==> src/rtl/hazard_ctrl_unit.sv <==
// Hazard control unit: load-use stall and branch/jump flush sequencing.
// Optional feature macro HAZARD_PERF_CNT_EN adds perf_clr, lwstall_count and
// flush_count ports with free-running event counters.
module hazard_ctrl_unit #(
   parameter int unsigned LOAD_USE_STALLS     = 1,
   parameter int unsigned BRANCH_FLUSH_CYCLES = 1
) (
   input  logic       clk,
   input  logic       reset,
   input  logic       id_ex_memread,
   input  logic [4:0] id_ex_registerrt,
   input  logic [4:0] if_id_register_rs,
   input  logic [4:0] if_id_registerrt,
   input  logic       id_uses_rt,
   input  logic       mem_branch_taken,
   input  logic       mem_jump,
   output logic       pc_write,
   output logic       if_id_write,
   output logic       if_flush,
   output logic       id_flush_lwstall,
   output logic       id_flush_branch,
   output logic       ex_flush,
   output logic       stall_active
`ifdef HAZARD_PERF_CNT_EN
   ,
   input  logic        perf_clr,
   output logic [31:0] lwstall_count,
   output logic [31:0] flush_count
`endif
);

   localparam int unsigned CNT_W = 2;
   localparam logic [CNT_W-1:0] LW_INIT = CNT_W'(LOAD_USE_STALLS - 1);
   localparam logic [CNT_W-1:0] BR_INIT = CNT_W'(BRANCH_FLUSH_CYCLES - 1);
   localparam bit LW_MULTI = (LOAD_USE_STALLS > 1);
   localparam bit BR_MULTI = (BRANCH_FLUSH_CYCLES > 1);

   typedef enum logic [1:0] {
      RUN      = 2'd0,
      LW_STALL = 2'd1,
      BR_FLUSH = 2'd2
   } state_t;

   state_t           state_q, state_d;
   logic [CNT_W-1:0] cnt_q, cnt_d;
   logic             br;
   logic             load_use;

   // Redirect and load-use detection; register 0 never creates a dependency.
   always_comb begin
      br       = mem_branch_taken | mem_jump;
      load_use = id_ex_memread && (id_ex_registerrt != 5'd0) &&
                 ((id_ex_registerrt == if_id_register_rs) ||
                  (id_uses_rt && (id_ex_registerrt == if_id_registerrt)));
   end

   // State and down-counter register.
   always_ff @(posedge clk or negedge reset) begin
      if (!reset) begin
         state_q <= RUN;
         cnt_q   <= '0;
      end else begin
         state_q <= state_d;
         cnt_q   <= cnt_d;
      end
   end

   // Next-state and zero-latency output decode; reset forces outputs low.
   always_comb begin
      state_d          = state_q;
      cnt_d            = cnt_q;
      pc_write         = 1'b1;
      if_id_write      = 1'b1;
      if_flush         = 1'b0;
      id_flush_lwstall = 1'b0;
      id_flush_branch  = 1'b0;
      ex_flush         = 1'b0;
      stall_active     = 1'b0;

      case (state_q)
         RUN: begin
            if (br) begin
               if_flush        = 1'b1;
               id_flush_branch = 1'b1;
               ex_flush        = 1'b1;
               if (BR_MULTI) begin
                  state_d = BR_FLUSH;
                  cnt_d   = BR_INIT;
               end
            end else if (load_use) begin
               id_flush_lwstall = 1'b1;
               pc_write         = 1'b0;
               if_id_write      = 1'b0;
               if (LW_MULTI) begin
                  state_d = LW_STALL;
                  cnt_d   = LW_INIT;
               end
            end
         end

         LW_STALL: begin
            stall_active = 1'b1;
            if (br) begin
               // Redirect wins: the stall is abandoned this cycle.
               if_flush        = 1'b1;
               id_flush_branch = 1'b1;
               ex_flush        = 1'b1;
               if (BR_MULTI) begin
                  state_d = BR_FLUSH;
                  cnt_d   = BR_INIT;
               end else begin
                  state_d = RUN;
                  cnt_d   = '0;
               end
            end else begin
               id_flush_lwstall = 1'b1;
               pc_write         = 1'b0;
               if_id_write      = 1'b0;
               if (cnt_q <= CNT_W'(1)) begin
                  state_d = RUN;
                  cnt_d   = '0;
               end else begin
                  cnt_d = cnt_q - CNT_W'(1);
               end
            end
         end

         BR_FLUSH: begin
            stall_active    = 1'b1;
            if_flush        = 1'b1;
            id_flush_branch = 1'b1;
            ex_flush        = 1'b1;
            if (cnt_q <= CNT_W'(1)) begin
               state_d = RUN;
               cnt_d   = '0;
            end else begin
               cnt_d = cnt_q - CNT_W'(1);
            end
         end

         default: begin
            state_d = RUN;
            cnt_d   = '0;
         end
      endcase

      if (!reset) begin
         pc_write         = 1'b0;
         if_id_write      = 1'b0;
         if_flush         = 1'b0;
         id_flush_lwstall = 1'b0;
         id_flush_branch  = 1'b0;
         ex_flush         = 1'b0;
         stall_active     = 1'b0;
      end
   end

`ifdef HAZARD_PERF_CNT_EN
   // Event counters; clear has priority over increment, natural 32-bit wrap.
   always_ff @(posedge clk or negedge reset) begin
      if (!reset) begin
         lwstall_count <= '0;
         flush_count   <= '0;
      end else if (perf_clr) begin
         lwstall_count <= '0;
         flush_count   <= '0;
      end else begin
         if (id_flush_lwstall) lwstall_count <= lwstall_count + 32'd1;
         if (id_flush_branch)  flush_count   <= flush_count + 32'd1;
      end
   end
`endif

endmodule

==> config.mk <==
export PLATFORM = asap7
export DESIGN_NAME = hazard_ctrl_unit
export DESIGN_NICKNAME = d
export VERILOG_FILES = /design/src/rtl/hazard_ctrl_unit.sv
export SDC_FILE = /design/constraint.sdc
export NUM_CORES = 1
export LEC_CHECK = 0
export CAP_MARGIN = 20
export CORE_AREA = 1 1 5.1 5.3
export CORNER = BC
export CTS_BUF_LIST = BUFx4_ASAP7_75t_R
export CTS_CLUSTER_SIZE = 14
export DETAILED_ROUTE_END_ITERATION = 10
export DIE_AREA = 0 0 6.1 6.3
export DONT_BUFFER_PORTS = 1
export GPL_TIMING_DRIVEN = 0
export PLACE_DENSITY = 0.63
export SETUP_SLACK_MARGIN = 5.0
export SLEW_MARGIN = 40
export SYNTH_ARGS = -nofsm -noshare
export SYNTH_HDL_FRONTEND = slang
export SYNTH_SLANG_ARGS = --single-unit
==> constraint.sdc <==
# times in ps, capacitances in fF
create_clock -name clk -period 150 [get_ports clk]
set_clock_uncertainty 15 [all_clocks]
set_input_delay 7.5 -clock clk [delete_from_list [all_inputs] [get_ports clk]]
set_output_delay 7.5 -clock clk [all_outputs]
set_load 2 [all_outputs]
==> asap7_excerpts/config.mk <==
# Some lines of asap7/config.mk
# The design's config.mk overrides what is set with ?=.
export DONT_USE_CELLS          = *x1p*_ASAP7* *xp*_ASAP7*
export DONT_USE_CELLS          += SDF* ICG*
export MIN_ROUTING_LAYER       ?= M2
export MIN_CLK_ROUTING_LAYER   ?= M4
export MAX_ROUTING_LAYER       ?= M7
==> asap7_excerpts/tech.lef <==
# Some lines of asap7/lef/asap7_tech_1x_201209.lef
LAYER M1
  TYPE ROUTING ;
  DIRECTION VERTICAL ;
  PITCH 0.036 ;
  WIDTH 0.018 ;
END M1
LAYER M2
  TYPE ROUTING ;
  DIRECTION HORIZONTAL ;
  WIDTH 0.018 ;
  PITCH 0.045 0.036 ;
END M2
LAYER M3
  TYPE ROUTING ;
  DIRECTION VERTICAL ;
  PITCH 0.036 ;
  WIDTH 0.018 ;
END M3
LAYER M4
  TYPE ROUTING ;
  DIRECTION HORIZONTAL ;
  PITCH 0.048 ;
  WIDTH 0.024 ;
END M4
LAYER M5
  TYPE ROUTING ;
  DIRECTION VERTICAL ;
  PITCH 0.048 ;
  WIDTH 0.024 ;
END M5
LAYER M6
  TYPE ROUTING ;
  DIRECTION HORIZONTAL ;
  PITCH 0.064 ;
  WIDTH 0.032 ;
END M6
LAYER M7
  TYPE ROUTING ;
  DIRECTION VERTICAL ;
  PITCH 0.064 ;
  WIDTH 0.032 ;
  TYPE ROUTING ;
  DIRECTION VERTICAL ;
END M7
# Some lines of asap7/lef/asap7sc7p5t_28_R_1x_220121a.lef
SITE asap7sc7p5t
  CLASS CORE ;
  SIZE 0.054 BY 0.270 ;
END asap7sc7p5t
==> asap7_excerpts/setRC.tcl <==
# Some lines of asap7/setRC.tcl
# Resistance in kohm and capacitance in fF, per um of wire. Final timing uses extracted values instead.
set_layer_rc -layer M2 -resistance 4.62311E-02 -capacitance 1.84542E-01
set_layer_rc -layer M3 -resistance 3.63251E-02 -capacitance 1.53955E-01
set_layer_rc -layer M4 -resistance 2.03083E-02 -capacitance 1.89434E-01
set_layer_rc -layer M5 -resistance 1.93005E-02 -capacitance 1.71593E-01
set_layer_rc -layer M6 -resistance 1.18619E-02 -capacitance 1.76146E-01
set_layer_rc -layer M7 -resistance 1.25311E-02 -capacitance 1.47030E-01
set_wire_rc -signal -resistance 3.23151E-02 -capacitance 1.73323E-01
set_wire_rc -clock -resistance 5.13971E-02 -capacitance 1.44549E-01
==> asap7_excerpts/cells.lib <==
/* Parts of the Liberty data used for synthesis and timing (excerpt, values as in the source).
   Cells: for some kinds of gate, the type with the most total area after synthesis of run 1. It
   also covers part of the worst setup path after synthesis of run 1. Delay tables are given for
   some arcs of that path. Further tables are examples, with their first few index points only.
   Units and nominal conditions, the same in each file, are given once. Everything else is left out.
   */
/* asap7/lib/NLDM/asap7sc7p5t_INVBUF_RVT_FF_nldm_220122.lib.gz */
library (asap7sc7p5t_INVBUF_RVT_FF_nldm_211120) {
  delay_model : table_lookup;
  capacitive_load_unit (1,ff);
  leakage_power_unit : "1pW";
  time_unit : "1ps";
  voltage_unit : "1V";
  input_threshold_pct_fall : 50;
  input_threshold_pct_rise : 50;
  nom_temperature : 0;
  nom_voltage : 0.77;
  output_threshold_pct_fall : 50;
  output_threshold_pct_rise : 50;
  slew_lower_threshold_pct_fall : 10;
  slew_lower_threshold_pct_rise : 10;
  slew_upper_threshold_pct_fall : 90;
  slew_upper_threshold_pct_rise : 90;
  operating_conditions (PVT_0P77V_0C) {
    process : 1;
    temperature : 0;
    voltage : 0.77;
  }
  lu_table_template (delay_template_7x7_x1) {
    variable_1 : input_net_transition;
    variable_2 : total_output_net_capacitance;
  }
  cell (BUFx2_ASAP7_75t_R) {
    area : 0.0729;
    leakage_power () {
      value : 86.9786;
    }
    pin (Y) {
      direction : output;
      function : "A";
      max_capacitance : 92.16;
    }
    pin (A) {
      direction : input;
      capacitance : 0.577042;
      rise_capacitance : 0.577042;
      fall_capacitance : 0.576706;
    }
  }
  cell (INVx3_ASAP7_75t_R) {
    area : 0.0729;
    pin (Y) {
      direction : output;
      function : "!A";
      max_capacitance : 92.16;
      timing () {
        related_pin : "A";
        timing_sense : negative_unate;
        timing_type : combinational;
        cell_fall (delay_template_7x7_x1) {
          index_1 ("5, 10, 20, 40, 80, 160, 320");
          index_2 ("1.44, 2.88, 5.76, 11.52, 23.04, 46.08, 92.16");
          values ( \
            "3.94595, 5.15738, 7.41293, 11.901, 20.8236, 38.685, 74.3975", \
            "4.88319, 6.47355, 8.99894, 13.435, 22.4194, 40.3153, 75.9561", \
            "6.05869, 8.23703, 11.5694, 16.7122, 25.6521, 43.4184, 79.0566", \
            "7.5174, 10.3766, 14.8628, 21.7159, 32.1808, 49.7489, 85.6011", \
            "9.16174, 12.9761, 18.9832, 28.1473, 41.9186, 62.8259, 98.5197", \
            "10.7417, 15.8353, 23.78, 36.1412, 54.7289, 82.2742, 124.39", \
            "11.5176, 18.3699, 29.0326, 45.4385, 70.5542, 107.662, 162.674" \
          );
        }
      }
    }
    pin (A) {
      direction : input;
      capacitance : 1.95945;
      rise_capacitance : 1.95867;
      fall_capacitance : 1.95945;
    }
  }
}
/* asap7/lib/NLDM/asap7sc7p5t_SIMPLE_RVT_FF_nldm_211120.lib.gz */
library (asap7sc7p5t_SIMPLE_RVT_FF_nldm_250407) {
  lu_table_template (delay_template_7x7) {
    variable_1 : input_net_transition;
    variable_2 : total_output_net_capacitance;
  }
  power_lut_template (power_template_7x7) {
    variable_1 : input_transition_time;
    variable_2 : total_output_net_capacitance;
  }
  cell (AND2x2_ASAP7_75t_R) {
    area : 0.08748;
    cell_leakage_power : 91.3895;
    leakage_power () {
      value : 91.3895;
    }
    pin (Y) {
      direction : output;
      function : "(A * B)";
      max_capacitance : 92.16;
    }
    pin (A) {
      direction : input;
      capacitance : 0.565527;
      rise_capacitance : 0.565527;
      fall_capacitance : 0.554236;
    }
    pin (B) {
      direction : input;
      capacitance : 0.577011;
      rise_capacitance : 0.576139;
      fall_capacitance : 0.577011;
    }
  }
  cell (AND3x1_ASAP7_75t_R) {
    area : 0.08748;
    pin (Y) {
      direction : output;
      function : "(A * B * C)";
      max_capacitance : 46.08;
      timing () {
        related_pin : "B";
        timing_sense : positive_unate;
        timing_type : combinational;
        cell_rise (delay_template_7x7) {
          index_1 ("5, 10, 20, 40, 80, 160, 320");
          index_2 ("0.72, 1.44, 2.88, 5.76, 11.52, 23.04, 46.08");
          values ( \
            "16.7725, 19.377, 23.8259, 31.8249, 47.072, 77.2787, 137.556", \
            "17.7186, 20.3156, 24.7689, 32.771, 48.0234, 78.2219, 138.515", \
            "19.5793, 22.1907, 26.653, 34.652, 49.9277, 80.1295, 140.418", \
            "22.2795, 24.9614, 29.5257, 37.6974, 53.023, 83.2383, 143.532", \
            "26.2325, 28.9676, 33.5729, 41.7565, 57.2065, 87.5833, 147.897", \
            "31.7725, 34.6854, 39.4779, 47.7063, 63.1082, 93.4879, 153.993", \
            "39.2848, 42.629, 47.7858, 56.3258, 71.9671, 102.407, 162.912" \
          );
        }
      }
    }
    pin (A) {
      direction : input;
      capacitance : 0.653322;
      rise_capacitance : 0.652422;
      fall_capacitance : 0.653322;
    }
    pin (B) {
      direction : input;
      capacitance : 0.612447;
      rise_capacitance : 0.612447;
      fall_capacitance : 0.601276;
    }
    pin (C) {
      direction : input;
      capacitance : 0.645417;
      rise_capacitance : 0.645417;
      fall_capacitance : 0.633478;
    }
  }
  cell (NOR3x2_ASAP7_75t_R) {
    area : 0.2916;
    cell_leakage_power : 96.9733;
    leakage_power () {
      value : 96.9733;
    }
    pin (Y) {
      direction : output;
      function : "(!A * !B * !C)";
      max_capacitance : 92.16;
    }
    pin (A) {
      direction : input;
      capacitance : 2.90047;
      rise_capacitance : 2.90047;
      fall_capacitance : 2.88995;
    }
    pin (B) {
      direction : input;
      capacitance : 2.83544;
      rise_capacitance : 2.73629;
      fall_capacitance : 2.83544;
    }
    pin (C) {
      direction : input;
      capacitance : 2.63188;
      rise_capacitance : 2.52492;
      fall_capacitance : 2.63188;
    }
  }
  cell (XNOR2x1_ASAP7_75t_R) {
    area : 0.17496;
    cell_leakage_power : 147.466;
    leakage_power () {
      value : 147.466;
    }
    pin (Y) {
      direction : output;
      function : "(A * B) + (!A * !B)";
      max_capacitance : 46.08;
      internal_power () {
        related_pin : "B";
        rise_power (power_template_7x7) {
          index_1 ("5, 10, 20");
          index_2 ("0.72, 1.44, 2.88");
          values ( \
            "0.820771, 0.824259, 0.827765", \
            "0.810578, 0.815437, 0.819999", \
            "0.807754, 0.81038, 0.812968" \
          );
        }
      }
    }
    pin (A) {
      direction : input;
      capacitance : 1.68122;
      rise_capacitance : 1.63658;
      fall_capacitance : 1.68122;
    }
    pin (B) {
      direction : input;
      capacitance : 1.69924;
      rise_capacitance : 1.68495;
      fall_capacitance : 1.69924;
    }
  }
}
/* asap7/lib/NLDM/asap7sc7p5t_SEQ_RVT_FF_nldm_220123.lib */
library (asap7sc7p5t_SEQ_RVT_FF_nldm_220123) {
  lu_table_template (delay_template_7x7) {
    variable_1 : input_net_transition;
    variable_2 : total_output_net_capacitance;
  }
  power_lut_template (passive_power_template_7x1) {
    variable_1 : input_transition_time;
  }
  cell (DFFASRHQNx1_ASAP7_75t_R) {
    area : 0.37908;
    leakage_power () {
      value : 190.671;
    }
    pin (QN) {
      direction : output;
      function : "IQN";
      max_capacitance : 46.08;
      timing () {
        related_pin : "CLK";
        timing_sense : non_unate;
        timing_type : rising_edge;
        cell_rise (delay_template_7x7) {
          index_1 ("5, 10, 20, 40, 80, 160, 320");
          index_2 ("0.72, 1.44, 2.88, 5.76, 11.52, 23.04, 46.08");
          values ( \
            "36.9439, 40.4758, 46.3054, 55.9834, 72.4464, 103.23, 163.707", \
            "38.459, 42.001, 47.8334, 57.5094, 74.0094, 104.727, 165.441", \
            "41.1668, 44.7092, 50.5411, 60.2201, 76.7139, 107.432, 168.159", \
            "45.1073, 48.6359, 54.4694, 64.1477, 80.6348, 111.372, 172.001", \
            "50.24, 53.786, 59.6159, 69.2883, 85.7843, 116.456, 177.253", \
            "56.9003, 60.432, 66.263, 75.9417, 92.3965, 123.158, 183.723", \
            "64.9872, 68.507, 74.3301, 83.9773, 100.474, 131.281, 191.669" \
          );
        }
      }
    }
    pin (CLK) {
      direction : input;
      capacitance : 0.503152;
      rise_capacitance : 0.503152;
      fall_capacitance : 0.502958;
      internal_power () {
        when : "(!D * !RESETN * !SETN * !QN)";
        rise_power (passive_power_template_7x1) {
          index_1 ("5, 10");
          values ( \
            "0.3345, 0.32966" \
          );
        }
      }
    }
    pin (D) {
      direction : input;
      capacitance : 0.623429;
      rise_capacitance : 0.623429;
      fall_capacitance : 0.620511;
    }
    pin (RESETN) {
      direction : input;
      capacitance : 0.802909;
      rise_capacitance : 0.802909;
      fall_capacitance : 0.800303;
    }
    pin (SETN) {
      direction : input;
      capacitance : 1.16446;
      rise_capacitance : 1.16211;
      fall_capacitance : 1.16446;
    }
    ff (IQN,IQNN) {
      clear : "!SETN";
      clocked_on : "CLK";
      next_state : "!D";
      preset : "!RESETN";
    }
  }
}
# ---- The excerpt's cells in the synthesized netlist of run 1
# cell_type n total_area_um2
set synth_cells_by_type {}
lappend synth_cells_by_type {DFFASRHQNx1 4 1.516}
lappend synth_cells_by_type {XNOR2x1 5 0.875}
lappend synth_cells_by_type {NOR3x2 1 0.292}
lappend synth_cells_by_type {AND2x2 3 0.262}
lappend synth_cells_by_type {BUFx2 3 0.219}
lappend synth_cells_by_type {AND3x1 2 0.175}
lappend synth_cells_by_type {INVx3 1 0.073}
lappend synth_cells_by_type {{types not in the excerpt (15)} 24 2.829}
lappend synth_cells_by_type {{all cells} 43 6.240}

# ---- Worst setup path after synthesis of run 1, arc by arc
# No wires, ideal clock.
dict set report synth_launch {
  path_kind {register to output}
  launch_clock_arrival_ps 0.0
}
# cell_type pins edges input_slew_ps fanout load_cap_fF arc_delay_ps out_arrival_ps
set synth_path_arcs {}
lappend synth_path_arcs {DFFASRHQNx1 {CLK to QN} {rise to rise} 0.0 4 4.32 49.6 49.6}
lappend synth_path_arcs {INVx3 {A to Y} {rise to fall} 35.7 3 4.52 12.3 62.0}
lappend synth_path_arcs {NOR3x2 {A to Y} {fall to rise} 15.3 7 5.00 14.5 76.5}
lappend synth_path_arcs {AND3x1 {B to Y} {rise to rise} 22.3 1 0.93 20.6 97.1}
lappend synth_path_arcs {AOI221x1 {B2 to Y} {rise to fall} 10.6 2 2.58 18.9 116.0}
lappend synth_path_arcs {BUFx2 {A to Y} {fall to fall} 36.7 1 2.00 23.0 139.0}
dict set report synth_path_end {
  arrival_ps 139.0
  required_ps 127.5
  setup_slack_ps -11.5
}

==> results of run 1 <==
## worst paths after layout
kind / endpoint / slack, ps / depth (start not counted)
max: pc_write / -37 / 5
min: state_q[0]$_DFFE_PN0N_ / 1 / 4
max reg2reg: cnt_q[0]$_DFFE_PN0N_ / -6 / 5
min reg2reg: state_q[1]$_DFFE_PN0N_ / 35 / 2
max in group asynchronous: state_q[0]$_DFFE_PN0N_ / 96 / 6
min in group asynchronous: state_q[1]$_DFFE_PN0N_ / 13 / 6
## layer usage
layer  vias up  part of all wire
M1         172                 -
M2         221              0.27
M3          35              0.44
M4          19              0.14
M5           0              0.13
M6           0                 0
M7           -                 0
## layout make-up
type,count,area share
multi-input combinational,30,0.486
clock buffer,3,0.0348
tap,30,0.0995
sequential,4,0.172
tie,4,0.0199
buffer,3,0.0299
timing repair buffer,13,0.129
inverter,5,0.0282
## sequential cells by signal, summed over array words and instances, names as in the netlist
signal   flops
state_q      2
cnt_q        2
## layout by cell type (no fill, tap or decap)
master       synthesis  routed
AND2x2               3       2
AND2x4               0       1
AND3x1               2       2
AND3x2               1       1
AND4x1               2       2
AND5x1               1       1
AO21x1               2       2
AO21x2               1       1
AO32x2               1       1
AOI211x1             1       1
AOI221x1             1       1
BUFx2                3       8
BUFx3                0       6
BUFx4                0       3
BUFx6f               0       2
DFFASRHQNx1          4       4
INVx1                4       4
INVx3                1       1
NOR3x2               1       1
OA21x2               1       1
OA31x2               1       1
OR5x1                1       1
TIEHIx1              1       4
XNOR2x1              5       5
XNOR2x2              5       5
XOR2x2               1       1
## repair_timing
| item | 4_1_cts | 5_1_grt |
|---|---|---|
| setup endpoints to repair | 8 | 9 |
| pin swaps | 3 | 2 |
| hold buffers | 6 | 2 |
| resized for setup | 3 | 1 |
| setup buffers | 5 | 1 |
| endpoints found under the hold margin | 6 | 1 |
| cloned | 0 | 0 |
## cells by family (layout without fill, tap and decap cells)
kind of cell    count (synthesis)  count (layout)
compound gates                  8               8
xor+xnor                       11              11
simple gates                   11              11
buf+inv                         8              24
other cells                     1               4
flops                           4               4
## through the flow
step                power, mW  setup slack [ps]  TNS (ps)  std cells  hold WS, ps
floorplan              0.0482             -10.5     -10.5         46        -24.4
finish                  0.119             -37.0      -172         92         1.34
global route            0.123             -43.3      -212         92         3.48
CTS                     0.118             -39.0      -180         90        -16.2
global placement       0.0491             -17.3     -25.7         76        -24.2
detailed placement     0.0492             -17.5     -27.6         76        -24.2
## power by group through the flow
stage	Clock, mW	Combinational, mW	Sequential [mW]
final	0.0617	0.0360	0.0218
after detailed placement	0	0.0271	0.0221
after floorplan	0	0.0261	0.0221
after global routing	0.0635	0.0375	0.0218
after CTS	0.0625	0.0339	0.0218
after global placement	0	0.0270	0.0221
## worst max-delay path: stages, from the launching register on
cell         delay [ps]
DFFASRHQNx1          46
INVx3                10
NOR3x2               12
AND3x1               20
AOI221x1             20
BUFx3                22
## Yosys cell counts (all sizes together)
cell type  count  area share
NOR3           1       0.047
AND4           2       0.033
AND2           3       0.042
TIEHI          1      0.0070
AOI221         1       0.033
AND3           3       0.044
XNOR2         10        0.27
AO32           1       0.021
OA31           1       0.035
INV            5       0.040
AND5           1       0.019
OR5            1       0.019
DFFASRHQN      4        0.24
AO21           3       0.044
XOR2           1       0.026
AOI211         1       0.028
OA21           1       0.016
BUF            3       0.035
==> summary.md, run 1 <==
| Metric | Value |
|---|---|
| Width of the die | `6.10 um` |
| Via count | `about 450` |
| Max FO, Critical Path | `4` |
| Register area share after synthesis | `0.243` |
| Compound-Gate Fraction of Synth Area | `0.178` |
| CP Launch Type | `flip-flop` |
| RSZ-0062 raised after global routing | `true` |
| Final net count | `85` |
| Via/cell ratio | `4.86` |
| Final WS setup | `-37.0 ps` |
| Area of the die | `38.4 sq um` |
| Slew Limit Fails | `0` |
| Sequential share of power | `0.182` |
| CTS Buf Count | `3` |
| Sink Count | `4` |
| Comb pwr share | `0.302` |
| Largest net degree at the start of global routing | `6` |
| WP data arrival | `approximately 160 ps` |
| PwrDens | `13,600 nW/um^2` |
| Simple-gate area share of the yosys netlist | `0.203` |
| M3 Usage GRT | `0.0822` |
| Clock share of power | `0.516` |
| Count of cell types in the netlist | `22` |
| # setup viols final | `8` |
| Min-Delay Startpoint | `mem_branch_taken` |
| Register area | `1.52 sq um` |
| Routed len/inst | `1.38 um` |
| Fill cell count | `92` |
| Min-Delay Path Class | `in2reg` |
| Pint | `92.7 uW` |
| Row count | `15` |
| Slew Limit Headroom | `0.865` |
| DP Area | `7.26 sq um` |
| Post-DP HPWL | `98.3 um` |
| Initial core utilization | `0.380` |
| Most used routing layer | `M3` |
| Critical Path RT | `between 100 and 150 ps` |
| Die H | `6.30 um` |
| Mean Syn Cell Area | `0.145 sq um` |
| M2 Use GR | `0.0753` |
| Post-Route WL | `about 130 um` |
| CTS tree | `built` |
| Ys Warns | `1` |
| CTS Buffer Depth | `2` |
| First-iteration detailed-routing DRC count | `5` |
| Root buf cell | `BUFx4` |
| Sw Share | `0.224` |
| Clock slew at reported path FFs | `a little over 7 ps` |
| Antenna-violating nets left | `0` |
| Final instance area | `8.79 sq um` |
| Period utilisation layout | `1.25` |
| Synthesis-stage register bit count | `4` |
| Drt drc | `0` |
| # diodes | `0` |
| M3 routed WL | `56 um` |
| Vias in the first global route | `500` |
| Multi-input gate area | `4.27 sq um` |
| First-pass GRT wire length | `approximately 210 um` |
| GRT overflow | `0` |
| FMAX | `5.35 GHz` |
| Clock Latency Late Sink | `roughly 33 ps` |
| Failing checks | `setup timing` |
| DR pass1 iterations | `2` |
| NetSw | `around 27 uW` |
| Max-Cap Viols | `0` |
| CP Capture Type | `output port` |
| Peak supply drop | `0.00282 V` |
| Worst r2r src | `state_q[1]$_DFFE_PN0N_` |
| Grt M4 use | `0.0252` |
| Worst slew pin tran | `43.2 ps` |
| Critical Path Source | `state_q[1]$_DFFE_PN0N_` |
| Share of cells above drive strength 1 | `0.565` |
| Adder and majority gate portion of the synthesized area | `0` |
| Cell Area, Synth | `6.24 sq um` |
| M2 wire length | `34 um` |
| Port Buf Inserts | `0` |
| Final Core Density | `0.536` |
| M4 wire length | `18 um` |
| Outcome | `finished with violations` |
| Tmin final | `about 190 ps` |
| IO Pins | `28` |
| H-tree depth | `1` |
| GRT Util Overall | `0.0451` |
| Layout area overhead | `40.9%` |
| Hold Vio Cnt, Final | `0` |
| Core Box Area | `around 16 sq um` |
| XOR/XNOR share of the synthesized area | `0.294` |
| Routability Congestion | `between 0.4 and 0.5` |
| Cell count after synthesis | `43` |
| Leakage power total | `5.31 nW` |
| Largest family of logic cells by synthesized area | `XOR/XNOR gates` |
| Crit Path Category | `reg2out` |
No activity file was read; power rests on OpenSTA's default activity.
==> run 2: changes to the inputs <==
Settings changed: ABC_AREA from default to 1, CORE_AREA 1 1 5.1 5.3 to default, CORE_MARGIN from default to 1, CORE_UTILIZATION from default to 40, CTS_CLUSTER_DIAMETER from default to 25, DIE_AREA 0 0 6.1 6.3 to default, PLACE_DENSITY 0.63 to 0.65.
==> run 2 against run 1 <==
  * The run ends with hold timing, setup timing unresolved
  * Synthesized cell count rose by 35%
  * Largest cell class unchanged
  * Die area rose by 3.1%
  * Flip-flop and latch count did not move
  * Highest routed layer unchanged
  * Fmax fell by 3.6%
  * Final cell count rose by 14%
  * Critical path type unchanged
  * Largest power group unchanged
  * Via count rose by 13%
==> summary.md, run 2 <==
| Metric | Value |
|---|---|
| CP bufs+invs | `2 (unchanged)` |
| # diodes | `0 (unchanged)` |
| Cell count after synthesis | `58 (+35%)` |
| Initial core utilization | `0.427 (+0.0465)` |
| Hold Vio Cnt, Final | `1 (+1)` |
| CP Launch Type | `flip-flop` |
| Final Core Density | `0.562 (+0.0260)` |
| Die H | `6.29 um (about the same)` |
| Root buf cell | `BUFx4` |
| Sequential share of power | `0.163 (-0.019)` |
| NetSw | `37.1 uW (+38%)` |
| Sink Count | `4 (unchanged)` |
| Critical Path RT | `128 ps (about the same)` |
| GRT overflow | `0 (unchanged)` |
| Compound-Gate Fraction of Synth Area | `0.115 (-0.0629)` |
| Outcome | `finished with violations` |
| Largest net degree at the start of global routing | `5 (-1)` |
| Register area share after synthesis | `0.206 (-0.0375)` |
| Largest family of logic cells by synthesized area | `simple AND/OR/NAND/NOR gates` |
| WP data arrival | `171 ps (+7 ps)` |
| Synthesis-stage register bit count | `4 (unchanged)` |
| Mean Syn Cell Area | `0.127 sq um (-12%)` |
| Worst slew pin tran | `30.8 ps (-12.5 ps)` |
| DR pass1 iterations | `2 (unchanged)` |
| Place WS | `-24.3 ps (-6.81 ps)` |
| RSZ-0062 raised after global routing | `true` |
| Most frequent cells in the layout | `9 x XOR2x2, 7 x INVx1, 7 x BUFx3, 7 x BUFx2, 6 x NOR2x1` |
| Ys Warns | `1 (unchanged)` |
| Via count | `503 (+13%)` |
| Final WS setup | `-44.0 ps (-6.96 ps)` |
| Core Box Area | `17.3 sq um (+5.3%)` |
| Pint | `96.4 uW (+4.0%)` |
| First-pass GRT wire length | `216 um (+2.4%)` |
| Failing checks | `hold timing, setup timing` |
| CTS Buf Count | `3 (unchanged)` |
| Final TNS setup | `-189 ps (-16.9 ps)` |
| Comb pwr share | `0.372 (+0.070)` |
| Top delay family on crit path | `simple AND/OR/NAND/NOR gates` |
| Port Buf Inserts | `0 (unchanged)` |
| Hold buffer count at cts | `7 (+1)` |
| XOR/XNOR share of the synthesized area | `0.217 (-0.0770)` |
| Sw Share | `0.278 (+0.0535)` |
| Regs by FF count | `cnt_q x2, state_q x2` |
| Period utilisation layout | `1.29 (+0.0464)` |
| Peak supply drop | `0.00239 V (-15%)` |
| Clock slew at reported path FFs | `7 ps (about the same)` |
| Crit path cell chain | `INVx4, NOR3x2, AND2x4, NAND2x2, AOI21x1, NOR3x1, BUFx3` |
| Min Hold Slack | `-16.3 ps (-17.6 ps)` |
| Row count | `15 (unchanged)` |
| Tmin final | `194 ps (+6.96 ps)` |
| CTS tree | `built` |
| FMAX | `5.16 GHz (-3.6%)` |
| Clock Latency Late Sink | `33 ps (about the same)` |
| CP Capture Type | `output port` |
| Slowest CP cell | `DFFASRHQNx1` |
| GRT Util Overall | `0.0416 (-0.00343)` |
| Slew Limit Fails | `0 (unchanged)` |
| Slew Limit Headroom | `0.904 (+0.0389)` |
| PwrDens | `13,700 nW/um^2 (+1.1%)` |
| Share of cells above drive strength 1 | `0.507 (-0.0578)` |
| Antenna-violating nets left | `0 (unchanged)` |
| Layout area overhead | `31.6%` |
| Crit path largest cell delay | `49 ps (+3 ps)` |
| Vias in the first global route | `560 (+12%)` |
| Post-synthesis async set-or-reset flop share | `1.00 (unchanged)` |
| CTS Buffer Depth | `2 (unchanged)` |
| Simple-gate area share of the yosys netlist | `0.366 (+0.162)` |
| Routed len/inst | `1.20 um (-13%)` |
| Count of cell types in the netlist | `23 (+4.5%)` |
| Final net count | `98 (+15%)` |
| Post-Route WL | `126 um (-0.79%)` |
| Routability Congestion | `0.476 (-2.9%)` |
| Leakage power total | `5.99 nW (+13%)` |
| Width of the die | `6.29 um (+3.2%)` |
| H-tree depth | `1 (unchanged)` |
| Synth top cells by count | `9 x XOR2x2, 7 x INVx1, 7 x NOR2x1, 4 x AND3x1, 4 x DFFASRHQNx1` |
| Main synth FF type | `DFFASRHQNx1` |
| Synth area leader | `DFFASRHQNx1` |
| Crit Path Category | `reg2out` |
| Most common cell in the netlist | `XOR2x2` |
| Post-DP HPWL | `109 um (+10%)` |
| Adder and majority gate portion of the synthesized area | `0 (unchanged)` |
| IO Pins | `28 (unchanged)` |
| Min-Delay Path Class | `in2reg` |
| First-iteration detailed-routing DRC count | `12 (+7)` |
| Fill cell count | `96 (+4.3%)` |
| Max-Cap Viols | `0 (unchanged)` |
| # setup viols final | `9 (+1)` |
| Synth area leaders | `DFFASRHQNx1 21%, XOR2x2 20%, NOR2x1 8.3%` |
| Most common cell after layout, fill and taps aside | `XOR2x2` |
| Clock share of power | `0.465 (-0.051)` |
| Cell Area, Synth | `7.38 sq um (+18%)` |
| Top-area cell type share of the netlist area | `0.206 (-0.0375)` |
| Area of the die | `39.6 sq um (+3.1%)` |
| Drt drc | `0 (unchanged)` |
| Via/cell ratio | `4.79 (-1.4%)` |
| Max FO, Critical Path | `3 (-1)` |
## run 2: cell types whose count changed after synthesis, sizes merged, moves of 3 or more
cell / before / now
XNOR2: 10 / 1
NOR2: 0 / 8
XOR2: 1 / 9
INV: 5 / 9
AOI21: 0 / 3
NAND2: 0 / 3
## run 2: tightest hold or removal path, cell delays in order
cell and delay [ps]:
NOR3x2 8, BUFx3 14, AND3x1 11
## run 2: path summary, 6_finish.rpt
check / depth (start not counted) / end / slack (ps) / from
max reg2reg: 6 / cnt_q[0]$_DFFE_PN0N_ / -12 / state_q[1]$_DFFE_PN0N_
max: 7 / pc_write / -44 / state_q[1]$_DFFE_PN0N_
min: 3 / state_q[0]$_DFFE_PN0N_ / -16 / mem_jump
min in group asynchronous: 6 / cnt_q[1]$_DFFE_PN0N_ / 11 / reset
max in group asynchronous: 6 / state_q[0]$_DFFE_PN0N_ / 98 / reset
min reg2reg: 1 / cnt_q[0]$_DFFE_PN0N_ / 33 / cnt_q[0]$_DFFE_PN0N_
## run 2: repair_timing
item                                    4_1_cts  5_1_grt
setup buffers                                 4        0
gates cloned                                  0        0
pin swaps                                     2        0
gates resized for setup                       0        3
hold endpoints to repair                      5        1
endpoints found under the setup margin        9        9
## run 2: layer usage
layer  GRT usage  routed length, um
M7             0                  0
M6             0                  0
M5        0.0348                 12
M4        0.0206                 17
M3        0.0649                 48
M2        0.0881                 47
## run 2: cell families (layout without fill, tap and decap cells)
group / after synthesis / count (layout)
AND/OR/NAND/NOR: 23 / 23
buffers and inverters: 12 / 26
XOR/XNOR: 10 / 10
AO/OA/AOI/OAI: 8 / 8
flip-flops: 4 / 4
other: 1 / 4
## run 2: power groups by stage
stage | Combinational [mW] | Clock (mW) | Sequential (mW)
final | 0.0496 | 0.0621 | 0.0218
after global routing | 0.0520 | 0.0635 | 0.0218
after CTS | 0.0487 | 0.0619 | 0.0218
after detailed placement | 0.0424 | 0 | 0.0221
after global placement | 0.0421 | 0 | 0.0221
after floorplan | 0.0408 | 0 | 0.0221
## run 2: final cells by class
| type | count | area, sq um | area share |
|---|---|---|---|
| inverter | 9 | 0.452 | 0.0465 |
| tap | 30 | 0.875 | 0.0901 |
| sequential | 4 | 1.52 | 0.156 |
| buffer | 3 | 0.262 | 0.0270 |
| multi-input combinational | 41 | 5.26 | 0.542 |
| tie | 4 | 0.175 | 0.0180 |
| clock buffer | 3 | 0.306 | 0.0315 |
| timing repair buffer | 11 | 0.860 | 0.0886 |
## run 2: metrics by stage
step / power [mW] / std cells / area, sq um
2_1_floorplan: 0.0629 / 61 / 7.58
3_3_place_gp: 0.0642 / 91 / 8.46
3_5_place_dp: 0.0645 / 91 / 8.46
4_1_cts: 0.132 / 105 / 9.62
5_1_grt: 0.137 / 105 / 9.71
6_report: 0.133 / 105 / 9.71
